**src/rtl/id_ctrl_stage.sv**
```systemverilog
// Decode-stage control unit with its own ID/EX control register.
// Decodes mode/opcode/S into EX control and sequences multi-cycle MULs with flush/freeze handling.
module id_ctrl_stage #(
   parameter int               CMD_W      = 4,
   parameter int               MUL_CYCLES = 3,
   parameter logic [CMD_W-1:0] MUL_CMD    = CMD_W'(4'b1011)
) (
   input  logic             clk,
   input  logic             rst,
   input  logic             valid_in,
   input  logic [1:0]       mode,
   input  logic [3:0]       opcode,
   input  logic             s,
   input  logic             immediate_in,
   input  logic             is_mul,
   input  logic             freeze,
   input  logic             flush,
   output logic             stall_out,
   output logic             ex_valid,
   output logic [CMD_W-1:0] ex_cmd,
   output logic             ex_mem_read,
   output logic             ex_mem_write,
   output logic             ex_wb_en,
   output logic             ex_imm,
   output logic             ex_branch,
   output logic             ex_status_we,
   output logic             ex_ignore_haz,
   output logic             ex_illegal
);

   localparam int               CNT_W     = (MUL_CYCLES > 1) ? $clog2(MUL_CYCLES) : 1;
   localparam bit               MULTI_MUL = (MUL_CYCLES > 1);
   localparam logic [CNT_W-1:0] CNT_LOAD  = CNT_W'(MUL_CYCLES - 1);
   localparam logic [CNT_W-1:0] CNT_ONE   = CNT_W'(1);

   typedef enum logic {
      IDLE,
      BUSY
   } state_t;

   typedef struct packed {
      logic             valid;
      logic [CMD_W-1:0] cmd;
      logic             mem_read;
      logic             mem_write;
      logic             wb_en;
      logic             imm;
      logic             branch;
      logic             status_we;
      logic             ignore_haz;
      logic             illegal;
   } ctrl_t;

   state_t           state_q, state_d;
   logic [CNT_W-1:0] cnt_q, cnt_d;
   ctrl_t            ex_q, ex_d;
   logic             mul_hit;

   function automatic ctrl_t mul_ctrl(input logic sb, input logic ib);
      ctrl_t c;
      c           = '0;
      c.valid     = 1'b1;
      c.cmd       = MUL_CMD;
      c.wb_en     = 1'b1;
      c.status_we = sb;
      c.imm       = ib;
      return c;
   endfunction

   // Illegal encodings carry only valid+illegal so EX traps without side effects.
   function automatic ctrl_t illegal_ctrl();
      ctrl_t c;
      c         = '0;
      c.valid   = 1'b1;
      c.illegal = 1'b1;
      return c;
   endfunction

   function automatic ctrl_t decode(input logic [1:0] m, input logic [3:0] op,
                                    input logic sb, input logic ib, input logic mul);
      ctrl_t c;
      c       = '0;
      c.valid = 1'b1;
      case (m)
         2'b00: begin
            if (mul) begin
               c = mul_ctrl(sb, ib);
            end else begin
               c.imm       = ib;
               c.status_we = sb;
               c.wb_en     = 1'b1;
               case (op)
                  4'b1101: begin c.cmd = CMD_W'(4'b0001); c.ignore_haz = 1'b1; end
                  4'b1111: begin c.cmd = CMD_W'(4'b1001); c.ignore_haz = 1'b1; end
                  4'b0100: c.cmd = CMD_W'(4'b0010);
                  4'b0101: c.cmd = CMD_W'(4'b0011);
                  4'b0010: c.cmd = CMD_W'(4'b0100);
                  4'b0110: c.cmd = CMD_W'(4'b0101);
                  4'b0000: c.cmd = CMD_W'(4'b0110);
                  4'b1100: c.cmd = CMD_W'(4'b0111);
                  4'b0001: c.cmd = CMD_W'(4'b1000);
                  4'b1010: begin c.cmd = CMD_W'(4'b1100); c.wb_en = 1'b0; end
                  4'b1000: begin c.cmd = CMD_W'(4'b1110); c.wb_en = 1'b0; end
                  default: c = illegal_ctrl();
               endcase
            end
         end
         2'b01: begin
            c.cmd       = CMD_W'(4'b0010);
            c.mem_read  = sb;
            c.mem_write = ~sb;
            c.wb_en     = sb;
            c.imm       = ib;
         end
         2'b10: begin
            c.cmd        = '0;
            c.branch     = 1'b1;
            c.ignore_haz = 1'b1;
            c.imm        = ib;
         end
         default: c = illegal_ctrl();
      endcase
      return c;
   endfunction

   assign mul_hit = (mode == 2'b00) && is_mul;

   // Front-end stall depends only on current state and ID inputs, so it tracks freeze naturally.
   always_comb begin
      stall_out = 1'b0;
      case (state_q)
         IDLE:    stall_out = MULTI_MUL && valid_in && mul_hit;
         BUSY:    stall_out = (cnt_q > CNT_ONE);
         default: stall_out = 1'b0;
      endcase
   end

   always_comb begin
      state_d = state_q;
      cnt_d   = cnt_q;
      ex_d    = ex_q;
      if (flush) begin
         state_d = IDLE;
         cnt_d   = '0;
         ex_d    = '0;
      end else if (!freeze) begin
         case (state_q)
            IDLE: begin
               if (!valid_in) begin
                  ex_d = '0;
               end else if (MULTI_MUL && mul_hit) begin
                  ex_d    = '0;
                  state_d = BUSY;
                  cnt_d   = CNT_LOAD;
               end else begin
                  ex_d = decode(mode, opcode, s, immediate_in, is_mul);
               end
            end
            BUSY: begin
               // Upstream holds the MUL fields while stalled, so the last count issues from them.
               if (cnt_q > CNT_ONE) begin
                  ex_d  = '0;
                  cnt_d = cnt_q - CNT_ONE;
               end else begin
                  ex_d    = mul_ctrl(s, immediate_in);
                  state_d = IDLE;
                  cnt_d   = '0;
               end
            end
            default: begin
               state_d = IDLE;
               cnt_d   = '0;
               ex_d    = '0;
            end
         endcase
      end
   end

   always_ff @(posedge clk or negedge rst) begin
      if (!rst) begin
         state_q <= IDLE;
         cnt_q   <= '0;
         ex_q    <= '0;
      end else begin
         state_q <= state_d;
         cnt_q   <= cnt_d;
         ex_q    <= ex_d;
      end
   end

   assign ex_valid      = ex_q.valid;
   assign ex_cmd        = ex_q.cmd;
   assign ex_mem_read   = ex_q.mem_read;
   assign ex_mem_write  = ex_q.mem_write;
   assign ex_wb_en      = ex_q.wb_en;
   assign ex_imm        = ex_q.imm;
   assign ex_branch     = ex_q.branch;
   assign ex_status_we  = ex_q.status_we;
   assign ex_ignore_haz = ex_q.ignore_haz;
   assign ex_illegal    = ex_q.illegal;

endmodule

```
**config.mk**
```make
export PLATFORM = ihp-sg13g2
export DESIGN_NAME = id_ctrl_stage
export DESIGN_NICKNAME = d
export VERILOG_FILES = /design/src/rtl/id_ctrl_stage.sv
export SDC_FILE = /design/constraint.sdc
export NUM_CORES = 1
export LEC_CHECK = 0
export BUFFER_PORTS_ARGS = -buffer_cell sg13g2_buf_2
export CAP_MARGIN = 20
export CORE_AREA = 20 20 83 86
export CTS_BUF_LIST = sg13g2_buf_8 sg13g2_buf_16
export DETAILED_ROUTE_END_ITERATION = 8
export DIE_AREA = 0 0 103 106
export GPL_ROUTABILITY_DRIVEN = 0
export PLACE_DENSITY = 0.7
export SKIP_LAST_GASP = 1
export SYNTH_ARGS = -nofsm -noshare
export SYNTH_HDL_FRONTEND = slang
export SYNTH_SLANG_ARGS = --single-unit
```
**constraint.sdc**
```tcl
create_clock -name clk -period 1.25 [get_ports clk]
set_clock_uncertainty 0.2 [all_clocks]
set_input_delay 0.3125 -clock clk [delete_from_list [all_inputs] [get_ports clk]]
set_output_delay 0.3125 -clock clk [all_outputs]
set_load 0.05 [all_outputs]
```
**ihp-sg13g2_excerpts/config.mk**
```make
# Some lines of ihp-sg13g2/config.mk
# The design's config.mk overrides what is set with ?=.
export DONT_USE_CELLS += \
sg13g2_lgcp_1 \
sg13g2_sighold \
sg13g2_slgcp_1 \
sg13g2_dfrbp_2
export IO_PLACER_V ?= Metal2
export IO_PLACER_H ?= Metal3
export CORE_MARGIN ?= 17.5
export PLACE_DENSITY ?= 0.65
export MIN_ROUTING_LAYER    ?= Metal2
export MAX_ROUTING_LAYER    ?= Metal5
```
**ihp-sg13g2_excerpts/tech.lef**
```lef
# Some lines of ihp-sg13g2/lef/sg13g2_tech.lef
LAYER Metal1
  TYPE ROUTING ;
  DIRECTION HORIZONTAL ;
  PITCH 0.42 ;
  WIDTH 0.16 ;
END Metal1
LAYER Metal2
  TYPE ROUTING ;
  DIRECTION VERTICAL ;
  PITCH 0.48 ;
  WIDTH 0.20 ;
END Metal2
LAYER Metal3
  TYPE ROUTING ;
  DIRECTION HORIZONTAL ;
  PITCH 0.42 ;
  WIDTH 0.20 ;
END Metal3
LAYER Metal4
  TYPE ROUTING ;
  DIRECTION VERTICAL ;
  PITCH 0.48 ;
  WIDTH 0.20 ;
END Metal4
LAYER Metal5
  TYPE ROUTING ;
  DIRECTION HORIZONTAL ;
  PITCH 0.42 ;
  WIDTH 0.20 ;
END Metal5
# Some lines of ihp-sg13g2/lef/sg13g2_stdcell.lef
SITE CoreSite
  CLASS CORE ;
  SIZE 0.48 BY 3.78 ;
END CoreSite
```
**ihp-sg13g2_excerpts/setRC.tcl**
```tcl
# Some lines of ihp-sg13g2/setRC.tcl
# Resistance in kohm and capacitance in pF, per um of wire. Final timing uses extracted values instead.
set_layer_rc -layer Metal2 -resistance 2.53519E-03 -capacitance 1.69121E-04
set_layer_rc -layer Metal3 -resistance 1.54329E-03 -capacitance 1.82832E-04
set_layer_rc -layer Metal4 -resistance 6.31424E-04 -capacitance 1.66454E-04
set_layer_rc -layer Metal5 -resistance 6.84051E-04 -capacitance 8.57431E-05
set_wire_rc -signal -resistance 2.07259E-03 -capacitance 1.73072E-04
set_wire_rc -clock -resistance 2.48603E-03 -capacitance 1.44812E-04
```
**ihp-sg13g2_excerpts/cells.lib**
```liberty
/* Excerpt of the cell library that the flow read, with its values unchanged. Cells: for some kinds
   of gate, the type with the most instances after synthesis (run 1). Some cells of the worst setup
   path after layout (run 1) are included. Delay tables are given for some arcs of that path.
   Everything else is left out. */
/* ihp-sg13g2/lib/sg13g2_stdcell_typ_1p20V_25C.lib */
library (sg13g2_stdcell_typ_1p20V_25C) {
  delay_model : table_lookup;
  capacitive_load_unit (1,pf);
  leakage_power_unit : "1pW";
  time_unit : "1ns";
  voltage_unit : "1V";
  input_threshold_pct_fall : 50;
  input_threshold_pct_rise : 50;
  nom_temperature : 25;
  nom_voltage : 1.2;
  output_threshold_pct_fall : 50;
  output_threshold_pct_rise : 50;
  slew_lower_threshold_pct_fall : 20;
  slew_lower_threshold_pct_rise : 20;
  slew_upper_threshold_pct_fall : 80;
  slew_upper_threshold_pct_rise : 80;
  operating_conditions (sg13g2_stdcell_typ_1p20V_25C) {
    process : 1;
    temperature : 25;
    voltage : 1.2;
  }
  lu_table_template (TIMING_DELAY_7x7ds1) {
    variable_1 : input_net_transition;
    variable_2 : total_output_net_capacitance;
  }
  cell (sg13g2_buf_8) {
    area : 23.5872;
    pin (X) {
      direction : "output";
      function : "A";
      max_capacitance : 2.4;
      timing () {
        related_pin : "A";
        timing_sense : positive_unate;
        timing_type : combinational;
        cell_rise (TIMING_DELAY_7x7ds1) {
          index_1 ("0.0186, 0.0966, 0.174, 0.3294, 0.6408, 1.263, 2.5074");
          index_2 ("0.001, 0.1872, 0.312, 0.5184, 0.864, 1.44, 2.4");
          values ( \
            "0.0558704, 0.128711, 0.172578, 0.244419, 0.365035, 0.565099, 0.898737", \
            "0.0936785, 0.167695, 0.211413, 0.283443, 0.403843, 0.604508, 0.938082", \
            "0.118276, 0.194256, 0.23788, 0.309986, 0.430223, 0.630608, 0.964049", \
            "0.153844, 0.234287, 0.277558, 0.348997, 0.468887, 0.668695, 1.00243", \
            "0.202884, 0.292883, 0.335451, 0.406911, 0.526009, 0.725633, 1.05896", \
            "0.269509, 0.377137, 0.419155, 0.489546, 0.608051, 0.806617, 1.13888", \
            "0.359444, 0.487487, 0.536873, 0.606497, 0.725066, 0.923544, 1.25452" \
          );
        }
      }
    }
    pin (A) {
      direction : "input";
      capacitance : 0.00856578;
    }
  }
  cell (sg13g2_dfrbpq_1) {
    area : 48.9888;
    cell_leakage_power : 510.516;
    pin (Q) {
      direction : "output";
      function : "IQ";
      max_capacitance : 0.3;
    }
    pin (CLK) {
      direction : "input";
      capacitance : 0.00276968;
    }
    pin (D) {
      direction : "input";
      capacitance : 0.00141962;
    }
    pin (RESET_B) {
      direction : "input";
      capacitance : 0.00508666;
    }
    ff (IQ,IQN) {
      clear : "RESET_B'";
      clocked_on : "CLK";
      next_state : "D";
    }
  }
  cell (sg13g2_inv_1) {
    area : 5.4432;
    cell_leakage_power : 63.0032;
    pin (Y) {
      direction : "output";
      function : "!(A)";
      max_capacitance : 0.3;
    }
    pin (A) {
      direction : "input";
      capacitance : 0.00286745;
    }
  }
  cell (sg13g2_nor2_2) {
    area : 10.8864;
    pin (Y) {
      direction : "output";
      function : "!(A+B)";
      max_capacitance : 0.3;
      timing () {
        related_pin : "B";
        timing_sense : negative_unate;
        timing_type : combinational;
        cell_rise (TIMING_DELAY_7x7ds1) {
          index_1 ("0.0186, 0.0966, 0.174, 0.3294, 0.6408, 1.263, 2.5074");
          index_2 ("0.001, 0.0234, 0.039, 0.0648, 0.108, 0.18, 0.3");
          values ( \
            "0.0310609, 0.0993172, 0.144975, 0.219761, 0.344584, 0.552478, 0.899323", \
            "0.0515849, 0.133242, 0.179925, 0.255235, 0.380412, 0.588677, 0.935714", \
            "0.062146, 0.161613, 0.212425, 0.289809, 0.415365, 0.623506, 0.970105", \
            "0.0767924, 0.204997, 0.266687, 0.354271, 0.486423, 0.696637, 1.04305", \
            "0.0960221, 0.26652, 0.346924, 0.456857, 0.612191, 0.839146, 1.19266", \
            "0.121341, 0.34647, 0.454533, 0.599503, 0.797765, 1.07213, 1.46405", \
            "0.153764, 0.45101, 0.594452, 0.790402, 1.05603, 1.41106, 1.90204" \
          );
        }
      }
    }
    pin (A) {
      direction : "input";
      capacitance : 0.00580332;
    }
    pin (B) {
      direction : "input";
      capacitance : 0.00560432;
    }
  }
  cell (sg13g2_o21ai_1) {
    area : 9.072;
    cell_leakage_power : 126.64;
    pin (Y) {
      direction : "output";
      function : "!((A1+A2)*B1)";
      max_capacitance : 0.3;
    }
    pin (A1) {
      direction : "input";
      capacitance : 0.00337155;
    }
    pin (A2) {
      direction : "input";
      capacitance : 0.0033406;
    }
    pin (B1) {
      direction : "input";
      capacitance : 0.00320963;
    }
  }
}
```
# Word-level counts from Yosys, hierarchy flattened
# Index checks and enable logic that the tools add are counted.
# totals
output_inout_bits	14
regBits	16
input_bits	14
# op_classes
eq_ne	15
n_reduce_logical	9
bitwise	2
magnitude_cmp	1
add_sub_neg	1
mux	33
# op_table
op	count
13-bit 2-to-1 mux	5
4-bit one-hot mux with 11 select lines	1
13-bit one-hot mux with 2 select lines	1
4-bit == test (second input constant)	5
4-bit by 3-bit == test with 1-bit output (second input constant)	3
12-bit 2-to-1 mux	1
1-bit one-hot mux with 2 select lines	6
11-bit OR reduction	1
1-bit 2-to-1 mux	10
2-bit 2-to-1 mux	5
9-bit OR reduction	1
4-bit one-hot mux with 2 select lines	1
3-bit != test (second input constant)	2
3-bit one-hot mux with 2 select lines	1
4-bit by 1-bit == test with 1-bit output (second input constant)	1
4-bit by 2-bit == test with 1-bit output (second input constant)	1
4-bit zero test	1
2-bit one-hot mux with 2 select lines	1
2-bit OR reduction	2
3-bit 2-to-1 mux	1
3-bit AND reduction	1
2-bit by 1-bit == test with 1-bit output (second input constant)	1
2-bit == test (second input constant)	1
2-bit by 1-bit greater-than comparator with 1-bit output (second input constant)	1
other kinds (5)	7

# Longest topological paths before layout
# Gate-level depths: netlist (run 1).
# depth
ltp_word	10
ltp_mapped	6
mapped_depth_nobuf	5

# Worst setup path before layout (run 1)
# No wires, ideal clock.
# synth_timing
kind	input -> output
startpoint	input mode[1]
endpoint	output stall_out
arrival_ns	0.922
required_ns	0.737
path_stages	4
path_buffers	0
slack_ns	-0.184
path_cell_list	nor2_1 > and2_1 > a21oi_1 > nor2_1
# synth_between
elab_chain_len	4
# synth_lines
item	line_no	text
start, declared	11	input logic [1:0] mode,
2-bit zero test	126	assign mul_hit = (mode == 2'b00) && is_mul;
1-bit logical AND	126	
1-bit logical AND	132	IDLE: stall_out = MULTI_MUL && valid_in && mul_hit;
1-bit one-hot mux with 2 select lines	131	case (state_q)
end, declared	18	output logic stall_out,
# No other way between the ends.

# Worst setup path after layout (run 1)
# layout_timing
startpoint	input mode[0]
endpoint	output stall_out
# The elaborated chain is that of the path after synthesis.

# The excerpt's cells in the synthesized netlist (run 1)
# synth_cells_by_type
cell	count	total_area_um2
dfrbpq_1	16	783.8
o21ai_1	13	117.9
inv_1	13	70.8
buf_8	2	47.2
other types (24)	71	734.6
all cells	115	1754.3

# Worst setup path after layout (run 1), arc by arc
# Extracted parasitics: loads include the wires, and delays are computed at the effective capacitance, not at the whole load.
# layout_launch
kind	input -> output
input_arrival_ns	0.3125
# layout_path_arcs
cell	arc	edges	wire_delay_in_ns	input_slew_ns	fanout	load_cap_pF	arc_delay_ns
buf_16	A->X	fall->fall	0.0003	0.0005	2	0.0160	0.0572
nor2_2	A->Y	fall->rise	0.0003	0.0184	2	0.0068	0.0568
and2_2	A->X	rise->rise	0.0000	0.0446	2	0.0112	0.1116
a21oi_2	A2->Y	rise->fall	0.0001	0.0408	2	0.0099	0.0680
nor2_2	B->Y	fall->rise	0.0001	0.0508	1	0.0117	0.0746
buf_8	A->X	rise->rise	0.0001	0.0680	1	0.0537	0.1001
# layout_capture
arrival_ns	0.7828
required_ns	0.7375
slack_ns	-0.0453

==> out/results.txt, run 1 <==
outcome -> finished, violations left
failing checks -> setup timing
pin count of the biggest net entering global routing -> 9
H-tree Lvls -> 2
Die Y -> 106 µm
CP max FO -> 2
final setup violation count -> 1
Static Leak -> 101 nW
max-fanout violation count -> 0
HPWL Detailed -> 3200 µm
minimum clock period after layout -> 1.30 ns
Final Util -> 64.3%
Num Clock Sinks -> 16
synthesized netlist cell count -> 115
Power Dens Cells -> 549 nW/µm²
most common cell in the netlist -> dfrbpq_1
Fillers -> 193
DRT Pass-1 Iters -> 4
flops & latches, synth -> 16
DR DRC count -> 0
FMAX -> 0.772 GHz
dominant synthesized flop cell -> dfrbpq_1
Post-Syn Nets -> 129
Detailed Route WL -> 4040 µm
VDD IR max -> 0.00172 V
first-pass GRT wire length -> 6430 µm
Synth warnings -> 1
row count -> 16
count of pins over their slew limit -> 0
wire per inst -> 22.7 µm
synth unique cells -> 28
WP data required -> 0.74 ns
Worst Hold Path EP -> ex_imm$_DFFE_PN0P_
nature of the critical path endpoint -> output pin
worst path arrival time -> 0.78 ns
vias in the first global route -> 1066
initial antenna violation count -> 0
Synth top cells by count -> dfrbpq_1, inv_1, o21ai_1, a21oi_1, nor2_1
clk buf depth -> 2
Worst Hold Class -> register to register
tap cell count -> 0
Initial Util -> 46.5%
CP Cell Sequence -> buf_16, nor2_2, and2_2, a21oi_2, nor2_2, buf_8
hold-fix buffers at CTS -> 0
# nets final -> 194
Via density -> 5.63
layout cell share with drive strength beyond 1 -> 29.2%
startpoint types -> primary input
Register-to-Register Path Depth -> 5
io pins -> 28
Die Span X -> 103 µm
clk root buf -> buf_8
Iter 0 DRT Violations -> 65
Antenna Violating Nets Remaining -> 0
Final Worst Setup Slack -> -0.0453 ns
largest family of logic cells by synthesized area -> simple AND/OR/NAND/NOR gates
simple-gate share of the synthesized area -> 22.2%
die area -> 10900 µm²
register area share after synthesis -> 44.7%
Post-Syn Area -> 1750 µm²
Worst-Margin Slew -> 0.236 ns
WHS Path Cells -> 2
Clk Latency, worst-skew pair -> 0.14 ns
TritonCTS clock tree -> built
most used cell, CP -> nor2_2
FF-to-FF End -> ex_ignore_haz$_DFFE_PN0P_
WS Path Type -> primary input to output pin
I/O Buffers -> 27
Yosys top cell by area -> dfrbpq_1
Inserted Clock Buffers -> 5
gr usage total -> 5.49%
multiplexer share of the synthesized area -> 3.10%
top cells by area, synth -> dfrbpq_1, o21ai_1, a21oi_1
top cell type's share of synthesized area -> 44.7%
XOR/XNOR Fraction of Synth Area -> 1.65%
vias after detailed routing -> 1002
reg2reg setup slack -> 0.06 ns
CP max stage delay -> 0.11 ns
total grt overflow -> 0
FF-to-FF Start -> state_q$_DFFE_PN0P_
P&R area growth vs syn -> 38.4%
max_slew headroom -> 90.6%
Antenna Cells -> 0
post-synthesis compound-gate area fraction -> 18.7%
max FFs per register -> 4
CTS clk-pin slew, worst paths -> 0.02 ns
RSZ-0062 raised after global routing -> yes
total power -> 1.33 mW
Mapped Avg Cell Area -> 15.3 µm²
Hold Vio Cnt, Final -> 0
Hold Crit Start -> ex_imm$_DFFE_PN0P_
Core Area -> 3770 µm²
max_cap viols -> 0
crit share post-route -> 104%
Slowest-stage cell, CP -> and2_2
worst max path at each step:
stage,slack (ns),from,endpoint,cells after the start
2_1_floorplan,0.002,mode[1],stall_out,4
3_3_place_gp,-0.07,mode[1],stall_out,6
3_5_place_dp,-0.1,mode[0],ex_illegal$_DFFE_PN0P_,7
4_1_cts,-0.05,mode[0],stall_out,6
5_1_grt,-0.07,mode[0],stall_out,6
6_report,-0.05,mode[0],stall_out,6
report_power, final:
group | total, mW | internal [mW] | switching, mW
Sequential | 0.721 | 0.715 | 0.00555
Clock | 0.430 | 0.293 | 0.136
Combinational | 0.183 | 0.0769 | 0.106
worst max-delay path, delay by kind of cell:
kind,cells,cell delay (ns)
buffers and inverters,2,0.16
AOI/OAI and AO/OA,1,0.07
and+or+nand+nor,3,0.24
routing by layer:
| layer | global-route usage (%) | wire length, µm |
|---|---|---|
| Metal2 | 15.1 | 2220 |
| Metal3 | 7.97 | 1700 |
| Metal4 | 0 | 118 |
| Metal5 | 0 | 10 |
through the flow:
stage	hold WS (ns)	setup TNS (ns)	cells	setup WS, ns	area [µm²]
6_report	0.0782	-0.0453	178	-0.0453	2430
4_1_cts	0.0830	-0.0788	181	-0.0471	2400
5_1_grt	0.100	-0.134	178	-0.0653	2430
2_1_floorplan	0.0916	0	115	0.00185	1770
3_3_place_gp	0.0707	-0.168	166	-0.0744	2160
3_5_place_dp	0.0765	-0.410	166	-0.0988	2160
cells by family (layout without fill, tap and decap cells):
logic type / count (synthesis) / count (layout)
buffers and inverters: 19 / 82
multiplexers: 3 / 3
AND/OR/NAND/NOR: 42 / 42
XOR/XNOR: 2 / 2
AO/OA/AOI/OAI: 33 / 33
flip-flops: 16 / 16
cell type report:
| cell class | instances | area (µm²) | area share [%] |
|---|---|---|---|
| flip-flops and latches | 16 | 784 | 32.3 |
| multi-input cells | 80 | 838 | 34.5 |
| clock buffers | 5 | 118 | 4.86 |
| repair buffers | 64 | 615 | 25.3 |
| inverters | 13 | 72.6 | 2.99 |
layout by cell type, fill, tap and decap left out:
cell type / n
xor2_1: 1
a21oi_1: 9
or4_1: 1
a221oi_1: 2
a21o_1: 2
a21oi_2: 1
nor2b_1: 2
nand2b_1: 1
buf_2: 31
nand2b_2: 1
nor4_2: 2
o21ai_1: 13
buf_1: 28
xnor2_1: 1
or2_2: 1
buf_8: 8
nand2_1: 9
nor2_1: 7
nand3b_1: 2
nor3_1: 1
and2_2: 1
nor3_2: 1
buf_4: 1
a22oi_1: 6
nand3_1: 4
inv_1: 12
nand4_1: 4
dfrbpq_1: 16
nor4_1: 1
nor2_2: 3
or2_1: 1
inv_2: 1
buf_16: 1
mux2_1: 3
what timing repair did:
| action | CTS | global route |
|---|---|---|
| setup endpoints to repair | 1 | 10 |
| pin swaps | 3 | 6 |
| setup buffers | 10 | 1 |
| gates resized for setup | 4 | 9 |
| hold endpoints to repair | 0 | 0 |
Power figures use the tool's default switching activity.
==> run 2, diff against run 1 <==
Settings changed: GPL_TIMING_DRIVEN set to 0.
==> run 2 against run 1 <==
Against the previous run:
- the run still ends with setup timing unresolved
- sequential cell count unchanged
- via count grew 3.6%
- combinational power is essentially flat
- critical path depth unchanged
- critical path type unchanged
- design area fell by 1.1%
- maximum frequency decreased by 0.59%
- critical endpoint unchanged
==> out/results.txt, run 2 (synthesized netlist as in run 1, its figures left out) <==
max_slew headroom -> 90.8%
Power Dens Cells -> 555 nW/µm²
Static Leak -> 101 nW
vias after detailed routing -> 1038
Initial Util -> 46.5%
outcome -> finished, violations left
gr usage total -> 5.63%
hold-fix buffers at CTS -> 0
WP data required -> 0.74 ns
cell area after placement -> 2040 µm²
FF-to-FF Start -> state_q$_DFFE_PN0P_
P&R area growth vs syn -> 36.8%
WS Path Type -> primary input to output pin
Via density -> 6.41
reg2reg setup slack -> 0.05 ns
DP Worst Slack -> -0.233 ns
DRT Pass-1 Iters -> 4
pin count of the biggest net entering global routing -> 9
Antenna Violating Nets Remaining -> 0
layout cell share with drive strength beyond 1 -> 31.5%
Antenna Cells -> 0
Clk Latency, worst-skew pair -> 0.14 ns
Inserted Clock Buffers -> 5
commonest non-fill, non-tap cell in the layout -> buf_2
max-fanout violation count -> 0
final instance area -> 2400 µm²
Final Util -> 63.6%
tap cell count -> 0
Fillers -> 202
nature of the critical path endpoint -> output pin
RSZ-0062 raised after global routing -> yes
Worst Setup SP -> mode[1]
Core Area -> 3770 µm²
most frequent cells in the layout -> buf_2, dfrbpq_1, buf_1
minimum clock period after layout -> 1.30 ns
hold_ws -> 0.0837 ns
wire per inst -> 26.3 µm
Die Span X -> 103 µm
clk root buf -> buf_8
FF-to-FF End -> ex_ignore_haz$_DFFE_PN0P_
row count -> 16
first-pass GRT wire length -> 6510 µm
io pins -> 28
Iter 0 DRT Violations -> 98
max FFs per register -> 4
multi-input logic area -> 842 µm²
worst path arrival time -> 0.79 ns
Worst-Margin Slew -> 0.231 ns
FMAX -> 0.767 GHz
H-tree Lvls -> 2
DR DRC count -> 0
startpoint types -> primary input
Die Y -> 106 µm
# nets final -> 178
CTS clk-pin slew, worst paths -> 0.02 ns
Register-to-Register Path Depth -> 5
Final Worst Setup Slack -> -0.0530 ns
clk buf depth -> 2
total negative slack -> -0.0530 ns
failing checks -> setup timing
max_cap viols -> 0
VDD IR max -> 0.00359 V
Detailed Route WL -> 4250 µm
storage element area -> 784 µm²
I/O Buffers -> 24
TritonCTS clock tree -> built
die area -> 10900 µm²
HPWL Detailed -> 3110 µm
vias in the first global route -> 1007
worst setup path endpoint -> stall_out
crit share post-route -> 104%
initial antenna violation count -> 0
total grt overflow -> 0
Num Clock Sinks -> 16
final setup violation count -> 1
count of pins over their slew limit -> 0
Hold Vio Cnt, Final -> 0
Inst Count DP -> 146
Final Non-Filler Cells -> 162
Worst Hold Class -> register to register
CP max FO -> 3
total power -> 1.33 mW
[run 2: cell types whose count changed in the layout (fill, tap and decap cells not counted), moves of 2 or more]
cell,change
buf_1,-14
buf_2,-7
buf_4,+3
buf_16,+2
[run 2: area by class of cell]
class	instances	share of cell area, %
clock buffer	5	4.91
timing repair buffer	43	20.6
multi-input combinational	80	35.1
buffer	5	3.78
sequential	16	32.7
inverter	13	3.02
[run 2: worst min path at each step]
stage	startpoint	to	slack, ns	depth (start not counted)
6_report	ex_mem_read$_DFFE_PN0P_	ex_mem_read$_DFFE_PN0P_	0.08	2
5_1_grt	ex_mem_write$_DFFE_PN0P_	ex_mem_write$_DFFE_PN0P_	0.1	2
3_3_place_gp	ex_wb_en$_DFFE_PN0P_	ex_wb_en$_DFFE_PN0P_	0.07	2
3_5_place_dp	ex_valid$_DFFE_PN0P_	ex_valid$_DFFE_PN0P_	0.08	2
4_1_cts	ex_valid$_DFFE_PN0P_	ex_valid$_DFFE_PN0P_	0.09	2
2_1_floorplan	cnt_q[1]$_DFFE_PN0P_	cnt_q[1]$_DFFE_PN0P_	0.09	2
[run 2: metal layers]
layer | track usage, % | wire length, µm | vias up
Metal1 | - | - | 510
Metal2 | 14.6 | 2180 | 484
Metal3 | 8.66 | 1870 | 44
Metal4 | 0.184 | 197 | 0
Metal5 | 0 | 0 | -
[run 2: worst max-delay path: stages]
cell	delay [ns]
buf_16	0.06
nor2_2	0.06
and2_1	0.11
a21oi_2	0.07
nor2_2	0.08
buf_8	0.10
[run 2: timing repair]
item	in CTS	in global routing
setup endpoints to repair	10	10
setup buffers	8	5
pin swaps	6	10
gates resized for setup	12	10
cloned	0	0
[run 2: power by group]
| part | internal, mW | switching, mW | total, mW |
|---|---|---|---|
| Sequential | 0.715 | 0.00617 | 0.721 |
| Combinational | 0.0810 | 0.105 | 0.186 |
| Clock | 0.293 | 0.132 | 0.425 |
==> run 3, diff against run 2 <==
Settings changed: CELL_PAD_IN_SITES_DETAIL_PLACEMENT set to 1, CELL_PAD_IN_SITES_GLOBAL_PLACEMENT set to 1, CORE_AREA 20 20 83 86 to unset, CORE_MARGIN set to 20, CORE_UTILIZATION set to 41, DIE_AREA 0 0 103 106 to unset, MAX_ROUTING_LAYER set to Metal4, PLACE_DENSITY 0.7 to unset, PLACE_DENSITY_LB_ADDON set to 0.1.
==> run 3 against run 2 <==
Against the previous run:
- the run still ends with setup timing unresolved
- maximum frequency fell by 0.93%
- sequential power barely moved
- design area rose by 4.5%
- global-route usage rose by 2.9 points
- critical path type unchanged
- critical endpoint unchanged
- highest routed layer unchanged
==> out/results.txt, run 3 (synthesized netlist as in run 1, its figures left out) <==
WHS Path Cells -> 2
Core Area -> 3920 µm²
Power Dens Cells -> 541 nW/µm²
final setup violation count -> 1
# nets final -> 184
FF-to-FF End -> ex_branch$_DFFE_PN0P_
Final Util -> 64.0%
DRT Pass-1 Iters -> 4
Antenna Cells -> 0
Via density -> 6.31
FMAX -> 0.760 GHz
DR DRC count -> 0
vias in the first global route -> 1082
Initial Util -> 44.8%
HPWL Detailed -> 3340 µm
most frequent cells in the layout -> buf_2, buf_1, dfrbpq_1
Register-to-Register Path Depth -> 4
initial antenna violation count -> 0
RSZ-0062 raised after global routing -> yes
startpoint types -> primary input
pin count of the biggest net entering global routing -> 9
Metal3 Usage GRT -> 8.86%
reg2reg setup slack -> 0.01 ns
final instance area -> 2510 µm²
minimum clock period after layout -> 1.32 ns
first-pass GRT wire length -> 7190 µm
tap cell count -> 0
hold-fix buffers at CTS -> 0
worst path arrival time -> 0.80 ns
Final Worst Setup Slack -> -0.0652 ns
CP max FO -> 3
Antenna Violating Nets Remaining -> 0
Die Span X -> 105 µm
crit share post-route -> 105%
count of pins over their slew limit -> 0
sw frac -> 18.8%
Comb pwr share -> 15.1%
Inserted Clock Buffers -> 5
global routing's busiest layer -> Metal2
part of the power in the clock network -> 31.7%
gr usage total -> 8.56%
Detailed Route WL -> 4720 µm
cell area after placement -> 2040 µm²
commonest non-fill, non-tap cell in the layout -> buf_2
Hold Crit Start -> ex_wb_en$_DFFE_PN0P_
failing checks -> setup timing
I/O Buffers -> 24
sequential share of power -> 53.2%
H-tree Lvls -> 2
CTS clk-pin slew, worst paths -> 0.02 ns
total power -> 1.36 mW
internal power -> 1.10 mW
layout cell share with drive strength beyond 1 -> 32.1%
clk buf depth -> 2
Metal2 Usage GRT -> 16.7%
TritonCTS clock tree -> built
clk root buf -> buf_8
Die Y -> 105 µm
WP data required -> 0.74 ns
VDD IR max -> 0.00539 V
Static Leak -> 89.8 nW
nature of the critical path endpoint -> output pin
max_cap viols -> 0
max_slew headroom -> 86.5%
wire per inst -> 28.1 µm
FF-to-FF Start -> state_q$_DFFE_PN0P_
io pins -> 28
Clk Latency, worst-skew pair -> 0.14 ns
sw power -> 0.255 mW
Num Clock Sinks -> 16
Metal4 Use GR -> 0%
total grt overflow -> 0
Hold Vio Cnt, Final -> 0
Worst-Margin Slew -> 0.337 ns
Worst Hold Class -> register to register
max-fanout violation count -> 0
vias after detailed routing -> 1060
outcome -> finished, violations left
Worst Hold Path EP -> ex_wb_en$_DFFE_PN0P_
WS Path Type -> primary input to output pin
die area -> 11100 µm²
P&R area growth vs syn -> 42.9%
max FFs per register -> 4
Iter 0 DRT Violations -> 100
row count -> 16
run 3: cell count changes in the layout (fill, tap and decap cells not counted), sizes merged:
| cell | change |
|---|---|
| buf | +6 |
run 3: worst max-delay path by stage:
| stage | startpoint | end | slack (ns) | depth (start not counted) |
|---|---|---|---|---|
| 5_1_grt | mode[1] | stall_out | -0.09 | 6 |
| 3_5_place_dp | flush | ex_illegal$_DFFE_PN0P_ | -0.28 | 7 |
| 3_3_place_gp | mode[0] | stall_out | -0.18 | 6 |
| 4_1_cts | mode[0] | stall_out | -0.06 | 6 |
| 6_report | mode[1] | stall_out | -0.07 | 6 |
| 2_1_floorplan | mode[1] | stall_out | 0.002 | 4 |
run 3: worst max-delay path, stage by stage:
cell and delay, ns:
buf_16 0.06, nor2_2 0.06, and2_2 0.12, a21oi_2 0.07, nor2_2 0.08, buf_8 0.10
run 3: stage by stage:
| stage | hold slack, ns | TNS [ns] | instances | setup slack, ns |
|---|---|---|---|---|
| 6_report | 0.0837 | -0.0652 | 168 | -0.0652 |
| 5_1_grt | 0.102 | -0.227 | 168 | -0.0870 |
| 4_1_cts | 0.0825 | -0.0834 | 163 | -0.0564 |
| 3_5_place_dp | 0.0762 | -3.06 | 146 | -0.279 |
| 3_3_place_gp | 0.0707 | -0.517 | 139 | -0.181 |
| 2_1_floorplan | 0.0916 | 0 | 115 | 0.00185 |
run 3: layout make-up:
class | count | area, µm²
Clock buffer | 5 | 118
Buffer | 6 | 99.8
Multi-Input combinational cell | 80 | 847
Inverter | 13 | 72.6
Fill cell | 271 | 1410
Sequential cell | 16 | 786
Timing Repair Buffer | 48 | 584
run 3: power groups by stage:
stage	clock network, mW	logic, mW	registers [mW]
floorplan	0	0.0717	0.751
global placement	0	0.148	0.725
detailed placement	0	0.158	0.726
CTS	0.439	0.180	0.721
global route	0.457	0.219	0.723
finish	0.430	0.205	0.722
run 3: metal layers:
metal / wire length, µm / up-vias
Metal5: 0 / -
Metal4: 70 / 0
Metal2: 2570 / 518
Metal1: - / 527
Metal3: 2080 / 15
run 3: what timing repair did:
action	4_1_cts	5_1_grt
setup buffers	12	9
gates resized for setup	16	15
pin swaps	7	14
endpoints found under the setup margin	10	11
